===== config.mk =====
export PLATFORM = ihp-sg13g2
export DESIGN_NAME = alu_mc
export DESIGN_NICKNAME = d
export VERILOG_FILES = /design/src/rtl/alu_mc.sv
export SDC_FILE = /design/constraint.sdc
export NUM_CORES = 1
export LEC_CHECK = 0
export BUFFER_PORTS_ARGS = -buffer_cell sg13g2_buf_2
export CAP_MARGIN = 10
export CORE_MARGIN = 25
export CORE_UTILIZATION = 60
export CTS_BUF_LIST = sg13g2_buf_4
export CTS_CLUSTER_DIAMETER = 150
export DETAILED_ROUTE_END_ITERATION = 12
export PLACE_DENSITY = 0.79
export SLEW_MARGIN = 20
export SYNTH_ARGS = -nofsm -noshare
export SYNTH_HDL_FRONTEND = slang
export SYNTH_SLANG_ARGS = --single-unit

===== constraint.sdc =====
create_clock -name clk -period 2.6 [get_ports clk]
set_input_delay 0.26 -clock clk [delete_from_list [all_inputs] [get_ports clk]]
set_output_delay 0.26 -clock clk [all_outputs]
set_load 0.1 [all_outputs]

===== src/rtl/alu_mc.sv =====
// Multi-cycle handshaked ALU: single-cycle integer ops complete in one cycle,
// MUL/DIVU/REMU iterate once per bit in BUSY before presenting the result.
module alu_mc #(
  parameter int WIDTH = 8
) (
  input  logic             clk,
  input  logic             rst,
  input  logic             in_valid,
  output logic             in_ready,
  input  logic [3:0]       op,
  input  logic [WIDTH-1:0] num1,
  input  logic [WIDTH-1:0] num2,
  output logic             out_valid,
  input  logic             out_ready,
  output logic [WIDTH-1:0] result,
  output logic             carry_flag,
  output logic             negative_flag,
  output logic             zero_flag,
  output logic             overflow_flag,
  output logic [1:0]       state_dbg
);
  localparam int SHW = $clog2(WIDTH);
  localparam logic [SHW:0] SH_LIM = (SHW+1)'(WIDTH);
  localparam logic [SHW-1:0] CNT_INIT = SHW'(WIDTH - 1);

  // Handshakes: a transfer happens on a rising edge where valid & ready are both
  // high; valid never waits on ready, and ready depends only on registered state.
  typedef enum logic [1:0] {S_IDLE = 2'd0, S_BUSY = 2'd1, S_DONE = 2'd2} state_t;

  state_t             state_q, state_d;
  logic [SHW-1:0]     cnt_q, cnt_d;
  logic [3:0]         op_q, op_d;
  logic [WIDTH-1:0]   a_q, a_d, b_q, b_d;
  logic [2*WIDTH-1:0] prod_q, prod_d;
  logic [WIDTH-1:0]   result_q, result_d;
  logic               c_q, c_d, n_q, n_d, z_q, z_d, v_q, v_d;

  logic               cin;
  logic [WIDTH:0]     add_s, sub_d, shl_t, shr_t, sar_t;
  logic [WIDTH-1:0]   rol_r;
  logic [SHW-1:0]     sh;
  logic               sh_zero;
  logic [WIDTH-1:0]   sc_res;
  logic               sc_c, sc_v;

  // Single-cycle datapath, evaluated on the live inputs at accept time.
  always_comb begin
    cin     = (op == 4'd1 || op == 4'd3) ? c_q : 1'b0;
    add_s   = {1'b0, num1} + {1'b0, num2} + {{WIDTH{1'b0}}, cin};
    sub_d   = {1'b0, num1} - {1'b0, num2} - {{WIDTH{1'b0}}, cin};
    sh      = num2[SHW-1:0];
    sh_zero = (sh == '0);
    shl_t   = {1'b0, num1} << sh;
    shr_t   = {num1, 1'b0} >> sh;
    sar_t   = $signed({num1, 1'b0}) >>> sh;
    rol_r   = (num1 << sh) | (num1 >> (SH_LIM - {1'b0, sh}));
    if ({1'b0, sh} >= SH_LIM) rol_r = '0;
    sc_res  = '0;
    sc_c    = 1'b0;
    sc_v    = 1'b0;
    case (op)
      4'd0, 4'd1: begin
        sc_res = add_s[WIDTH-1:0];
        sc_c   = add_s[WIDTH];
        sc_v   = (num1[WIDTH-1] == num2[WIDTH-1]) && (add_s[WIDTH-1] != num1[WIDTH-1]);
      end
      4'd2, 4'd3: begin
        sc_res = sub_d[WIDTH-1:0];
        sc_c   = sub_d[WIDTH];
        sc_v   = (num1[WIDTH-1] != num2[WIDTH-1]) && (sub_d[WIDTH-1] != num1[WIDTH-1]);
      end
      4'd4:  sc_res = num1 & num2;
      4'd5:  sc_res = num1 | num2;
      4'd6:  sc_res = num1 ^ num2;
      4'd7:  sc_res = ~num1;
      4'd8: begin
        sc_res = shl_t[WIDTH-1:0];
        sc_c   = ~sh_zero & shl_t[WIDTH];
      end
      4'd9: begin
        sc_res = shr_t[WIDTH:1];
        sc_c   = ~sh_zero & shr_t[0];
      end
      4'd10: begin
        sc_res = sar_t[WIDTH:1];
        sc_c   = ~sh_zero & sar_t[0];
      end
      4'd11: begin
        sc_res = rol_r;
        sc_c   = ~sh_zero & rol_r[0];
      end
      default: sc_res = num2;
    endcase
  end

  logic [WIDTH:0]     mul_sum, div_sh;
  logic [WIDTH-1:0]   div_diff;
  logic               div_ge;
  logic [2*WIDTH-1:0] step;
  logic [WIDTH-1:0]   it_res;
  logic               it_c, it_v;

  // One iteration: MUL shifts {acc, multiplier} right; DIV shifts {rem, quot} left.
  always_comb begin
    mul_sum  = {1'b0, prod_q[2*WIDTH-1:WIDTH]} + (prod_q[0] ? {1'b0, a_q} : '0);
    div_sh   = prod_q[2*WIDTH-1:WIDTH-1];
    div_ge   = div_sh >= {1'b0, b_q};
    div_diff = div_sh[WIDTH-1:0] - b_q;
    if (op_q == 4'd12) step = {mul_sum, prod_q[WIDTH-1:1]};
    else step = {(div_ge ? div_diff : div_sh[WIDTH-1:0]), prod_q[WIDTH-2:0], div_ge};
    it_res = (op_q == 4'd14) ? step[2*WIDTH-1:WIDTH] : step[WIDTH-1:0];
    it_c   = (op_q == 4'd12) && (step[2*WIDTH-1:WIDTH] != '0);
    it_v   = (op_q == 4'd12) ? it_c : (b_q == '0);
  end

  always_comb begin
    state_d  = state_q;
    cnt_d    = cnt_q;
    op_d     = op_q;
    a_d      = a_q;
    b_d      = b_q;
    prod_d   = prod_q;
    result_d = result_q;
    c_d      = c_q;
    n_d      = n_q;
    z_d      = z_q;
    v_d      = v_q;
    case (state_q)
      S_IDLE: begin
        if (in_valid) begin
          op_d   = op;
          a_d    = num1;
          b_d    = num2;
          prod_d = {{WIDTH{1'b0}}, (op == 4'd12) ? num2 : num1};
          if (op >= 4'd12 && op <= 4'd14) begin
            state_d = S_BUSY;
            cnt_d   = CNT_INIT;
          end else begin
            state_d  = S_DONE;
            result_d = sc_res;
            c_d      = sc_c;
            v_d      = sc_v;
            n_d      = sc_res[WIDTH-1];
            z_d      = (sc_res == '0);
          end
        end
      end
      S_BUSY: begin
        prod_d = step;
        if (cnt_q == '0) begin
          state_d  = S_DONE;
          result_d = it_res;
          c_d      = it_c;
          v_d      = it_v;
          n_d      = it_res[WIDTH-1];
          z_d      = (it_res == '0);
        end else begin
          cnt_d = cnt_q - 1'b1;
        end
      end
      S_DONE: if (out_ready) state_d = S_IDLE;
      default: state_d = S_IDLE;
    endcase
  end

  always_ff @(posedge clk) begin
    if (rst) begin
      state_q  <= S_IDLE;
      cnt_q    <= '0;
      op_q     <= '0;
      a_q      <= '0;
      b_q      <= '0;
      prod_q   <= '0;
      result_q <= '0;
      c_q      <= 1'b0;
      n_q      <= 1'b0;
      z_q      <= 1'b0;
      v_q      <= 1'b0;
    end else begin
      state_q  <= state_d;
      cnt_q    <= cnt_d;
      op_q     <= op_d;
      a_q      <= a_d;
      b_q      <= b_d;
      prod_q   <= prod_d;
      result_q <= result_d;
      c_q      <= c_d;
      n_q      <= n_d;
      z_q      <= z_d;
      v_q      <= v_d;
    end
  end

  // The stored carry for ADC/SBB is the carry flag register itself.
  assign in_ready      = (state_q == S_IDLE);
  assign out_valid     = (state_q == S_DONE);
  assign result        = result_q;
  assign carry_flag    = c_q;
  assign negative_flag = n_q;
  assign zero_flag     = z_q;
  assign overflow_flag = v_q;
  assign state_dbg     = state_q;
endmodule


### After elaboration in Yosys (flattened, before gate mapping)

Cells that the tools add are included.

* bits in registers: 53
* input bits: 24
* output and inout port bits: 16

* $add $sub $neg: 8
* $lt $le $gt $ge: 3
* equality and inequality tests: 26
* shift-type cells: 5
* muxes and demuxes: 41
* bitwise gates (word level): 10
* reductions and logical operators: 21

Operators with widths (count)
* $pmux 8 s10: 1
* $mux 8: 7
* $mux 16: 2
* $pmux 16 s2: 1
* $eq 4x4->1 const B: 7
* $logic_not 8->1: 3
* $add 8x8->9: 2
* $eq 4x3->1 const B: 4
* $or 8x8->8: 2
* $pmux 8 s2: 1
* $mux 1: 14
* $pmux 1 s2: 5
* $add 9x1->9: 1
* $ge 9x8->1: 1
* $mux 3: 3
* $shl 8x3->9: 1
* $shr 9x3->9: 1
* $sshr 9x3->9: 1
* $sub 8x8->9: 1
* $sub 9x1->9: 1
* $and 8x8->8: 1
* $eq 4x2->1 const B: 2
* $mux 2: 4
* $ne 2x2->1 const B: 4
* 31 further kinds: 44

### Depth between registers and ports, before layout

Gate-level depths: netlist (run 1).

* depth in word-level cells: 10
* depth in mapped cells: 14
* depth with buffers taken out: 11

### Worst setup path before layout (run 1)

No wires, ideal clock.

* path type: register -> register
* start point: reg c_q, in the netlist carry_flag
* end point: reg z_q, in the netlist zero_flag
* setup time: 0.116 ns
* arrival: 1.868 ns
* setup slack: 0.616 ns
* cell stages (with the launch flop): 14
* buffers on the path: 2
* period minus slack after synthesis: 1.984 ns
* cell sequence: dfrbpq_1 and2_1 buf_4 nand3_1 o21ai_1 nand3_1 buf_2 a221oi_1 nor4_1 a21o_1 a221oi_1 o21ai_1 nor4_1 or3_1

* cells in the longest elaborated chain, start to end: 7
* elaborated cells between the ends (all ways): 8
* classes of those cells: 2 x add/sub; 5 x mux; 1 x reduce/logical

RTL lines
* start, declared: line 36 `logic c_q, c_d, n_q, n_d, z_q, z_d, v_q, v_d;`
* start signal, assigned: line 175 `c_q <= 1'b0;`
* start signal, assigned: line 187 `c_q <= c_d;`
* $mux 1 *: line 48 `cin = (op == 4'd1 || op == 4'd3) ? c_q : 1'b0;`
* $sub 9x1->9 / $add 9x1->9 (equally long branches): line 50, 49
* $pmux 8 s10 *: line 61 `case (op)`
* $logic_not 8->1 *: line 144 `z_d = (sc_res == '0);`
* $mux 1 *: line 135 `if (op >= 4'd12 && op <= 4'd14) begin`
* $mux 1 *: line 130 `if (in_valid) begin`
* $pmux 1 s2 *: line 128 `case (state_q)`
* end signal, assigned: line 189 `z_q <= z_d;`
* end, declared: line 36

Mark *: on every way between the ends. The rest lies on a longest branch, timed or not. The select of a mux whose other input is x is not followed.
A chain may end at the register's enable or synchronous reset.

### Worst setup path in the final report (run 1)

* start point: reg b_q[0]
* end point: reg v_q, in the netlist overflow_flag

* cells in the longest elaborated chain, start to end: 8
* elaborated cells between the ends (all ways): 10
* classes of those cells: 1 x add/sub; 1 x order compare; 5 x mux; 3 x reduce/logical

RTL lines
* start, declared: line 33 `logic [WIDTH-1:0] a_q, a_d, b_q, b_d;`
* start signal, assigned: line 172 `b_q <= '0;`
* start signal, assigned: line 184 `b_q <= b_d;`
* $sub 8x8->8 / $ge 9x8->1 (equally long branches): line 108, 107
* $mux 8: line 110 `else step = {(div_ge ? div_diff : div_sh[WIDTH-1:0]), prod_q[WIDTH-2:0], div_ge};`
* $mux 16: line 109 `if (op_q == 4'd12) step = {mul_sum, prod_q[WIDTH-1:1]};`
* $reduce_bool 8->1: line 112 `it_c = (op_q == 4'd12) && (step[2*WIDTH-1:WIDTH] != '0);`
* $logic_and 1x1->1: line 112
* $mux 1 *: line 113 `it_v = (op_q == 4'd12) ? it_c : (b_q == '0);`
* $mux 1 *: line 150 `if (cnt_q == '0) begin`
* $pmux 1 s2 *: line 128
* end signal, assigned: line 190 `v_q <= v_d;`
* end, declared: line 36

Marked as above.

==> results of run 1 <==
## per-stage QoR
| step | setup WS (ns) | hold slack [ns] | power (uW) | utilization, % |
|---|---|---|---|---|
| 2_1_floorplan | 0.616 | 0.278 | 1710 | - |
| 4_1_cts | 0.350 | 0.199 | 2200 | 65.7 |
| 5_1_grt | 0.101 | 0.201 | 2300 | 65.7 |
| 3_5_place_dp | 0.355 | 0.290 | 1870 | 64.9 |
| 3_3_place_gp | 0.377 | 0.286 | 1860 | 64.9 |
| 6_report | 0.276 | 0.212 | 2200 | 65.7 |
## layout make-up
class,count,area [um2]
clock buffer,9,131
multi-input combinational,774,7570
inverter,43,238
tie,52,377
fill,1024,6180
timing repair buffer,124,973
sequential,52,2550
clock inverter,4,21.8
## critical path, cell delays in order (launching register included)
cell and delay, ns:
dfrbpq_1 0.24, nor2b_2 0.21, a21oi_1 0.10, a221oi_1 0.22, o21ai_1 0.22, nor4_2 0.37, nor3_2 0.11, xnor2_1 0.17
mux2_1 0.16, nand3_1 0.11, nor4_2 0.19, o21ai_1 0.10
## routing by layer
metal,track usage (%),part of all wire (%),vias to the layer above
Metal3,16.8,46,351
Metal4,0.443,7.9,6
Metal5,0,0.049,-
Metal2,25.4,46,3180
Metal1,-,-,3479
## registers in the layout, summed over array words and instances (netlist names)
name and cells:
prod_q 16, zero_flag 1, cnt_q 3, state_dbg 2, op_q 4, carry_flag 1
a_q 8, result 8, b_q 8, overflow_flag 1
## final timing paths
| check | to | slack (ns) |
|---|---|---|
| max reg2reg | overflow_flag | 0.28 |
| min | prod_q[7] | 0.21 |
| max | overflow_flag | 0.28 |
| min reg2reg | result[2] | 0.30 |
## power by group through the flow
stage	Sequential (uW)	Clock (uW)	Combinational, uW
finish	1180	337	689
floorplan	1230	0	476
CTS	1180	346	674
detailed placement	1190	0	672
global route	1180	369	749
global placement	1190	0	668
## cell usage in the layout, fill, tap and decap left out, drive strengths merged, types with 31 or more instances in the layout
cell type    n
a21oi      116
nand2      126
o21ai       89
nand3       39
nor3        48
dfrbpq      52
inv         47
tiehi       52
buf        133
nor2       107
nor2b       32
mux2        31
## cells by family (layout without fill, tap and decap cells)
| family | after synthesis | count (layout) | share of synthesized area [%] |
|---|---|---|---|
| other | 1 | 52 | 0.0647 |
| xor gates and xnor gates | 35 | 35 | 4.53 |
| AOI/OAI and AO/OA | 252 | 252 | 22.0 |
| buffers and inverters | 140 | 180 | 9.83 |
| and+or+nand+nor | 453 | 453 | 34.8 |
| muxes | 34 | 34 | 6.06 |
| DFF | 52 | 52 | 22.7 |
==> flow_summary.json, run 1 <==
{
  "grt_usage_pct": 10.4,
  "ys_top_cells_by_count": "nand2_1, a21oi_1, nor2_1",
  "synth_top_area_share_pct": 22.7,
  "tns_ns": 0,
  "grt_max_degree": 9,
  "yosys-top-cells-area": "dfrbpq_1, a21oi_1, nand2_1, o21ai_1, nor2_1",
  "cp-start-kind": "register",
  "placed_cells": 1045,
  "grt_pass1_vias": 6695,
  "nets": 1080,
  "maxSlewViolCount": 0,
  "clk_pin_slew_ns": 0.06,
  "ys_warn_count": 1,
  "finalSetupViolations": 0,
  "synth-seq-area-share_pct": 22.7,
  "fmax_mhz": 430,
  "rows": 35,
  "cts.htree.levels": 3,
  "route.detailed.wl_per_inst_um": 25.3,
  "firstDrtPassIters": 5,
  "fp.coreArea_mm2": 0.0180,
  "worstPathArrival_ns": 2.44,
  "powerDensity_mw_per_mm2": 186,
  "synth_cells": 967,
  "grt.overflow.total": 0,
  "ys_ff_latch": 52,
  "cp_max_fo": 6,
  "max_slew_margin_pct": 80.2,
  "metal2Wirelength_um": 12400,
  "post_cts_resized": 0,
  "cts_tree": "done",
  "clock_sinks": 52,
  "critPathKind": "register to register",
  "via_per_inst": 6.63,
  "synth_most_common_cell": "nand2_1",
  "numCtsBuffers": 9,
  "clock_skew_ns": 0.0114,
  "placed_area_mm2": 0.0117,
  "die_y_um": 187,
  "required_ns": 2.72,
  "worst_pin_slew_ns": 0.498,
  "maxCapViolations": 0,
  "ys_types": 40,
  "yosys.area.top_type": "dfrbpq_1",
  "wl_metal4_um": 2130,
  "rr_worst_depth": 11,
  "cts_hold_buf": 0,
  "layout.cells.non_filler": 1058,
  "tapCellCount": 0,
  "route.detailed.drc": 0,
  "setup.worst_path.start": "b_q[0]",
  "drv_fanout": 0,
  "syn_to_final_growth_pct": 5.61,
  "drtIter0Drc": 565,
  "pwr-share-seq_pct": 53.4,
  "numPortBuffers": 39,
  "regToRegStartpoint": "b_q[0]",
  "fin_area_mm2": 0.0119,
  "start_util_pct": 62.2,
  "die_area_mm2": 0.0349,
  "cts_setup_buffers": 0,
  "holdCritPathClass": "input port to register",
  "rsz0062_at_grt": "false",
  "power_switching_share_pct": 31.6,
  "antennaDiodeCount": 0,
  "clkPwrFrac_pct": 15.3,
  "clk_path_buf_depth": 2,
  "cts_root_buf": "buf_4",
  "min_from": "rst",
  "status": "completed",
  "power_switching_uw": 697,
  "p_leak_uw": 0.422,
  "num_vias": 7016,
  "hold_depth": 2,
  "io_pins": 40,
  "dp_hpwl_um": 21800,
  "vdd_ir_drop_max_v": 0.00326,
  "hold_viol": 0,
  "min_period_ns": 2.32,
  "internal_power_uw": 1510,
  "worstSetupEndpointType": "register",
  "clock_latency_ns": 0.24,
  "avgSynthCellArea_um2": 11.6,
  "synthFlopType": "dfrbpq_1",
  "metal3_length_um": 12300,
  "combPwrFrac_pct": 31.3,
  "wirelength_um": 26800,
  "antenna_found_initial": 0,
  "gp_congestion": 0.544,
  "chipWidth_um": 187,
  "syn_area_mm2": 0.0112,
  "min_period_over_period_pct": 89.4,
  "ant_nets": 0,
  "drive_gt1_share_pct": 6.05,
  "grt_pass1_wl_um": 42400
}
(Power assumes the default switching activity.)
==> run 2, diff against run 1 <==
- ABC_AREA: unset -> 1
- CORE_ASPECT_RATIO: unset -> 0.75
- PLACE_DENSITY: 0.79 -> 0.8
==> run 2 against run 1 <==
Flip-flop and latch count is the same; worst setup slack better by 0.051 ns; synthesized cell count down 8.6%; sequential power is essentially flat; global-route usage grew 0.093 points; maximum frequency increased by 2.2%; core utilization up 1.0 points; clock-buffer cell count unchanged; clock power down 4%; largest cell class unchanged; highest routed layer unchanged.
==> flow_summary.json, run 2 <==
{
  "status": "completed",
  "max_stage_delay_ns": 0.26,
  "gp_congestion": 0.595,
  "pwr-share-seq_pct": 54.1,
  "antenna_found_initial": 0,
  "fmax_mhz": 440,
  "dp_hpwl_um": 20900,
  "start_util_pct": 63.0,
  "clock_latency_ns": 0.25,
  "grt_pass1_vias": 6196,
  "required_ns": 2.73,
  "ys_top_cells_by_count": "nand2_1, a21oi_1, inv_1",
  "cts_root_buf": "buf_4",
  "largest_register": "prod_q",
  "path_buf_inv": 2,
  "wirelength_um": 25000,
  "maxSlewViolCount": 0,
  "tns_ns": 0,
  "worstSetupEndpointType": "register",
  "grt_pass1_wl_um": 39000,
  "syn_area_mm2": 0.00983,
  "max_slew_margin_pct": 76.9,
  "clk_pin_slew_ns": 0.06,
  "rsz0062_at_grt": "false",
  "combPwrFrac_pct": 31.4,
  "hold_viol": 0,
  "ys_ff_latch": 52,
  "cts_setup_buffers": 0,
  "numCtsBuffers": 9,
  "yosys-top-cells-area": "dfrbpq_1, nand2_1, a21oi_1, o21ai_1, nor2_1",
  "path_cells": "inv_4 > nand2_2 > a21oi_2 > nand2_2 > nand3_1 > nand2_2 > nand2_2 > nand2_2 > nand2_2 > nand3_1 > nand3_1 > nand3_1 > buf_1 > nor2_2 > nand2_2 > nand3_1 > nand2_1 > nand2_1 > nor2_1 > nor2b_2 > nand2_2 > a21oi_2",
  "synth_top_area_share_pct": 25.9,
  "crit_path_frequent_cell": "nand2_2",
  "clkPwrFrac_pct": 14.5,
  "ant_nets": 0,
  "post_cts_resized": 0,
  "cts_tree": "done",
  "clk_path_buf_depth": 2,
  "fp.coreArea_mm2": 0.0156,
  "io_pins": 40,
  "power_switching_uw": 716,
  "critPathKind": "register to register",
  "maxCapViolations": 0,
  "final_cell_mix": "nand2_1, a21oi_1, inv_1",
  "cp_slowest_cell": "dfrbpq_1",
  "whs_ns": 0.216,
  "drtIter0Drc": 523,
  "syn_to_final_growth_pct": 5.91,
  "drive_gt1_share_pct": 11.4,
  "worstPathArrival_ns": 2.41,
  "synth_most_common_cell": "nand2_1",
  "die_y_um": 161,
  "grt_usage_pct": 10.5,
  "antennaDiodeCount": 0,
  "synth_xor_area_share_pct": 2.66,
  "power_switching_share_pct": 32.2,
  "die_area_mm2": 0.0318,
  "vdd_ir_drop_max_v": 0.00300,
  "route.detailed.drc": 0,
  "grt.overflow.total": 0,
  "synthFlopType": "dfrbpq_1",
  "final_common_cell": "nand2_1",
  "internal_power_uw": 1510,
  "synth_comb_area_leader": "simple AND/OR/NAND/NOR gates",
  "ys_warn_count": 1,
  "powerDensity_mw_per_mm2": 214,
  "final_util_pct": 66.8,
  "cts.htree.levels": 3,
  "cts_hold_buf": 0,
  "grt_max_degree": 9,
  "yosys-mux-area-fraction_pct": 0,
  "holdCritPathClass": "input port to register",
  "numPortBuffers": 39,
  "worst_pin_slew_ns": 0.580,
  "clock_sinks": 52,
  "path_delay_family": "simple AND/OR/NAND/NOR gates",
  "p_leak_uw": 0.358,
  "tapCellCount": 0,
  "synthSimpleGateAreaFrac_pct": 36.3,
  "via_per_inst": 6.47,
  "drv_fanout": 0,
  "largest_reg_flops": 16,
  "min_period_over_period_pct": 87.4,
  "synth_cells": 884,
  "route.detailed.wl_per_inst_um": 25.7,
  "chipWidth_um": 198,
  "synth_compound_area_share_pct": 22.6,
  "synth-seq-area-share_pct": 25.9,
  "firstDrtPassIters": 5,
  "yosys.area.top_type": "dfrbpq_1",
  "ys_types": 34,
  "nets": 994,
  "rows": 28,
  "avgSynthCellArea_um2": 11.1,
  "cp_max_fo": 6,
  "num_vias": 6284,
  "finalSetupViolations": 0,
  "cp-start-kind": "register",
  "clock_skew_ns": 0.0143,
  "min_period_ns": 2.27
}
[run 2: path summary, 6_finish.rpt]
check        slack [ns]      start  depth (start not counted)            to
min reg2reg        0.32  result[6]                          2     result[6]
max reg2reg        0.33  prod_q[8]                         22     zero_flag
min                0.22  out_ready                          3  state_dbg[1]
max                0.33  prod_q[8]                         22     zero_flag
[run 2: stage by stage]
stage / setup WS [ns] / total power (uW) / cell area (um2) / cells
finish: 0.327 / 2220 / 10400 / 972
detailed placement: 0.371 / 1890 / 10300 / 959
global route: 0.138 / 2330 / 10400 / 972
floorplan: 0.548 / 1740 / 10200 / 935
global placement: 0.319 / 1870 / 10300 / 959
CTS: 0.406 / 2210 / 10400 / 972
[run 2: cell families (layout without fill, tap and decap cells)]
| logic type | after synthesis | count (layout) |
|---|---|---|
| xor gates and xnor gates | 18 | 18 |
| other | 1 | 52 |
| buffers and inverters | 165 | 202 |
| DFF | 52 | 52 |
| AOI/OAI and AO/OA | 227 | 227 |
| and+or+nand+nor | 421 | 421 |
[run 2: worst min-delay path, stage by stage]
cell and delay, ns:
buf_2 0.05, nand2b_1 0.06, a21oi_1 0.05
[run 2: final cells by class]
type | count | area [um2]
clock buffer | 9 | 131
inverter | 107 | 617
timing repair buffer | 82 | 666
tie | 52 | 377
sequential | 52 | 2550
fill | 885 | 5190
multi-input combinational | 666 | 6050
clock inverter | 4 | 21.8
[run 2: power by group through the flow]
| stage | clock (uW) | combinational [uW] | sequential, uW |
|---|---|---|---|
| final | 322 | 698 | 1200 |
| after global routing | 362 | 755 | 1210 |
| after CTS | 326 | 677 | 1200 |
| after detailed placement | 0 | 673 | 1220 |
| after global placement | 0 | 657 | 1220 |
| after floorplan | 0 | 462 | 1280 |
[run 2: metal layers]
layer / GRT usage, % / wire (um)
Metal5: 0.407 / 431
Metal4: 0.430 / 1620
Metal3: 19.4 / 12600
Metal2: 21.9 / 10400
==> run 3, diff against run 2 <==
- CORE_UTILIZATION: 60 -> 58
- clock period: 2.6 -> 2 ns (I/O delays scaled with it)
==> run 3 against run 2 <==
Global-route usage fell by 0.22 points; via count rose by 3.3%; first-iteration DRC count fell by 4.6%; die area rose by 2.5%; largest cell class unchanged; total power rose by 34%; hold slack got worse by 0.054 ns; clock-buffer cell count did not move; worst setup slack got worse by 0.27 ns; critical path type unchanged.
==> flow_summary.json, run 3 (synthesis gave the netlist of run 2 again) <==
{
  "cts.htree.levels": 3,
  "cp-start-kind": "register",
  "syn_to_final_growth_pct": 14.2,
  "num_vias": 6489,
  "place_ws_ns": -0.00407,
  "clock_skew_ns": 0.0108,
  "layout.cells.non_filler": 1060,
  "die_y_um": 163,
  "fp.coreArea_mm2": 0.0164,
  "wirelength_um": 25100,
  "cts_hold_buf": 0,
  "holdCritPathClass": "input port to register",
  "placed_area_mm2": 0.0108,
  "drv_fanout": 0,
  "grt_pass1_vias": 6380,
  "fin_area_mm2": 0.0112,
  "io_pins": 40,
  "min_period_over_period_pct": 97.0,
  "route.detailed.drc": 0,
  "drtIter0Drc": 499,
  "firstDrtPassIters": 5,
  "gp_congestion": 0.574,
  "largest_reg_flops": 16,
  "cp_max_fo": 6,
  "cts_tree": "done",
  "final_common_cell": "nand2_1",
  "required_ns": 2.12,
  "status": "completed",
  "nets": 1082,
  "numPortBuffers": 39,
  "numCtsBuffers": 9,
  "via_per_inst": 6.12,
  "p_leak_uw": 0.367,
  "antennaDiodeCount": 0,
  "route.detailed.wl_per_inst_um": 23.7,
  "regToRegStartpoint": "prod_q[7]",
  "worstSetupEndpointType": "register",
  "largest_register": "prod_q",
  "placed_cells": 1024,
  "antenna_found_initial": 0,
  "clock_sinks": 52,
  "tapCellCount": 0,
  "ant_nets": 0,
  "chipWidth_um": 200,
  "maxCapViolations": 0,
  "rsz0062_at_grt": "true",
  "fmax_mhz": 516,
  "grt.overflow.total": 0,
  "finalSetupViolations": 0,
  "worst_pin_slew_ns": 0.450,
  "max_slew_margin_pct": 82.0,
  "maxSlewViolCount": 0,
  "rows": 29,
  "final_cell_mix": "nand2_1, buf_1, a21oi_1",
  "clk_path_buf_depth": 2,
  "setup.worst_path.start": "prod_q[7]",
  "dp_hpwl_um": 20700,
  "grt_pass1_wl_um": 38800,
  "powerDensity_mw_per_mm2": 265,
  "start_util_pct": 59.9,
  "setup_ws_ns": 0.0603,
  "clk_pin_slew_ns": 0.06,
  "vdd_ir_drop_max_v": 0.0123,
  "clock_latency_ns": 0.25,
  "cts_root_buf": "buf_4",
  "min_from": "out_ready",
  "die_area_mm2": 0.0326,
  "final_util_pct": 68.4,
  "worstPathArrival_ns": 2.06,
  "hold_viol": 0,
  "grt_max_degree": 9,
  "min_period_ns": 1.94,
  "grt_usage_pct": 10.3,
  "critPathKind": "register to register",
  "drive_gt1_share_pct": 14.2
}
[run 3: cell count changes in the layout (fill, tap and decap cells not counted), sizes merged]
cell  delta
buf     +88
[run 3: layout make-up]
class                   instances  area, um2
inverters                     107        622
clock inverters                 4       21.8
flip-flops and latches         52       2560
clock buffers                   9        131
tie cells                      52        377
repair buffers                170       1380
multi-input cells             666       6140
fillers                       895       5190
[run 3: worst max-delay path, stage by stage (launching register included)]
cell and delay (ns):
dfrbpq_2 0.21, inv_4 0.03, nand2_2 0.06, a21oi_2 0.09
nand2_2 0.06, nand3_1 0.07, nand2_2 0.06, nand2_2 0.04
nand2_2 0.05, nand2_2 0.04, nand3_1 0.09, nand3_1 0.07
nand3_1 0.13, buf_2 0.14, buf_1 0.08, nand2_1 0.04
nand2_1 0.05, nand3_1 0.07, nand3_1 0.11, nand2_2 0.08
nand2_1 0.07, nor2_2 0.06, nand2_2 0.07, a21oi_2 0.06
[run 3: worst paths after layout]
path                  end  slack (ns)  cells after the start
max             zero_flag        0.06                     23
min reg2reg     result[1]        0.31                      2
max reg2reg     zero_flag        0.06                     23
min          state_dbg[1]        0.16                      3
[run 3: stage by stage]
stage / hold WS (ns) / total power (uW) / TNS [ns]
after global placement: 0.300 / 2490 / 0
after floorplan: 0.290 / 2260 / 0
final: 0.162 / 2970 / 0
after CTS: 0.142 / 2900 / 0
after global routing: 0.141 / 3120 / -0.470
after detailed placement: 0.298 / 2500 / -0.00407
[run 3: power breakdown]
group | switching [uW] | internal (uW) | total (uW)
Combinational | 667 | 335 | 1000
Sequential | 44.8 | 1520 | 1570
Clock | 233 | 172 | 405
Total | 945 | 2030 | 2970
[run 3: metal layers]
layer | wire [um] | share of wire, % | up-vias | track usage [%]
Metal4 | 1410 | 5.6 | 39 | 0.206
Metal2 | 10200 | 41 | 2903 | 20.4
Metal5 | 500 | 2.0 | - | 0.543
Metal1 | - | - | 3237 | -
Metal3 | 13000 | 52 | 310 | 19.8
[run 3: what timing repair did]
item,CTS,global route
hold endpoints to repair,0,0
setup endpoints to repair,0,11
gates resized for setup,0,28
setup buffers,0,23
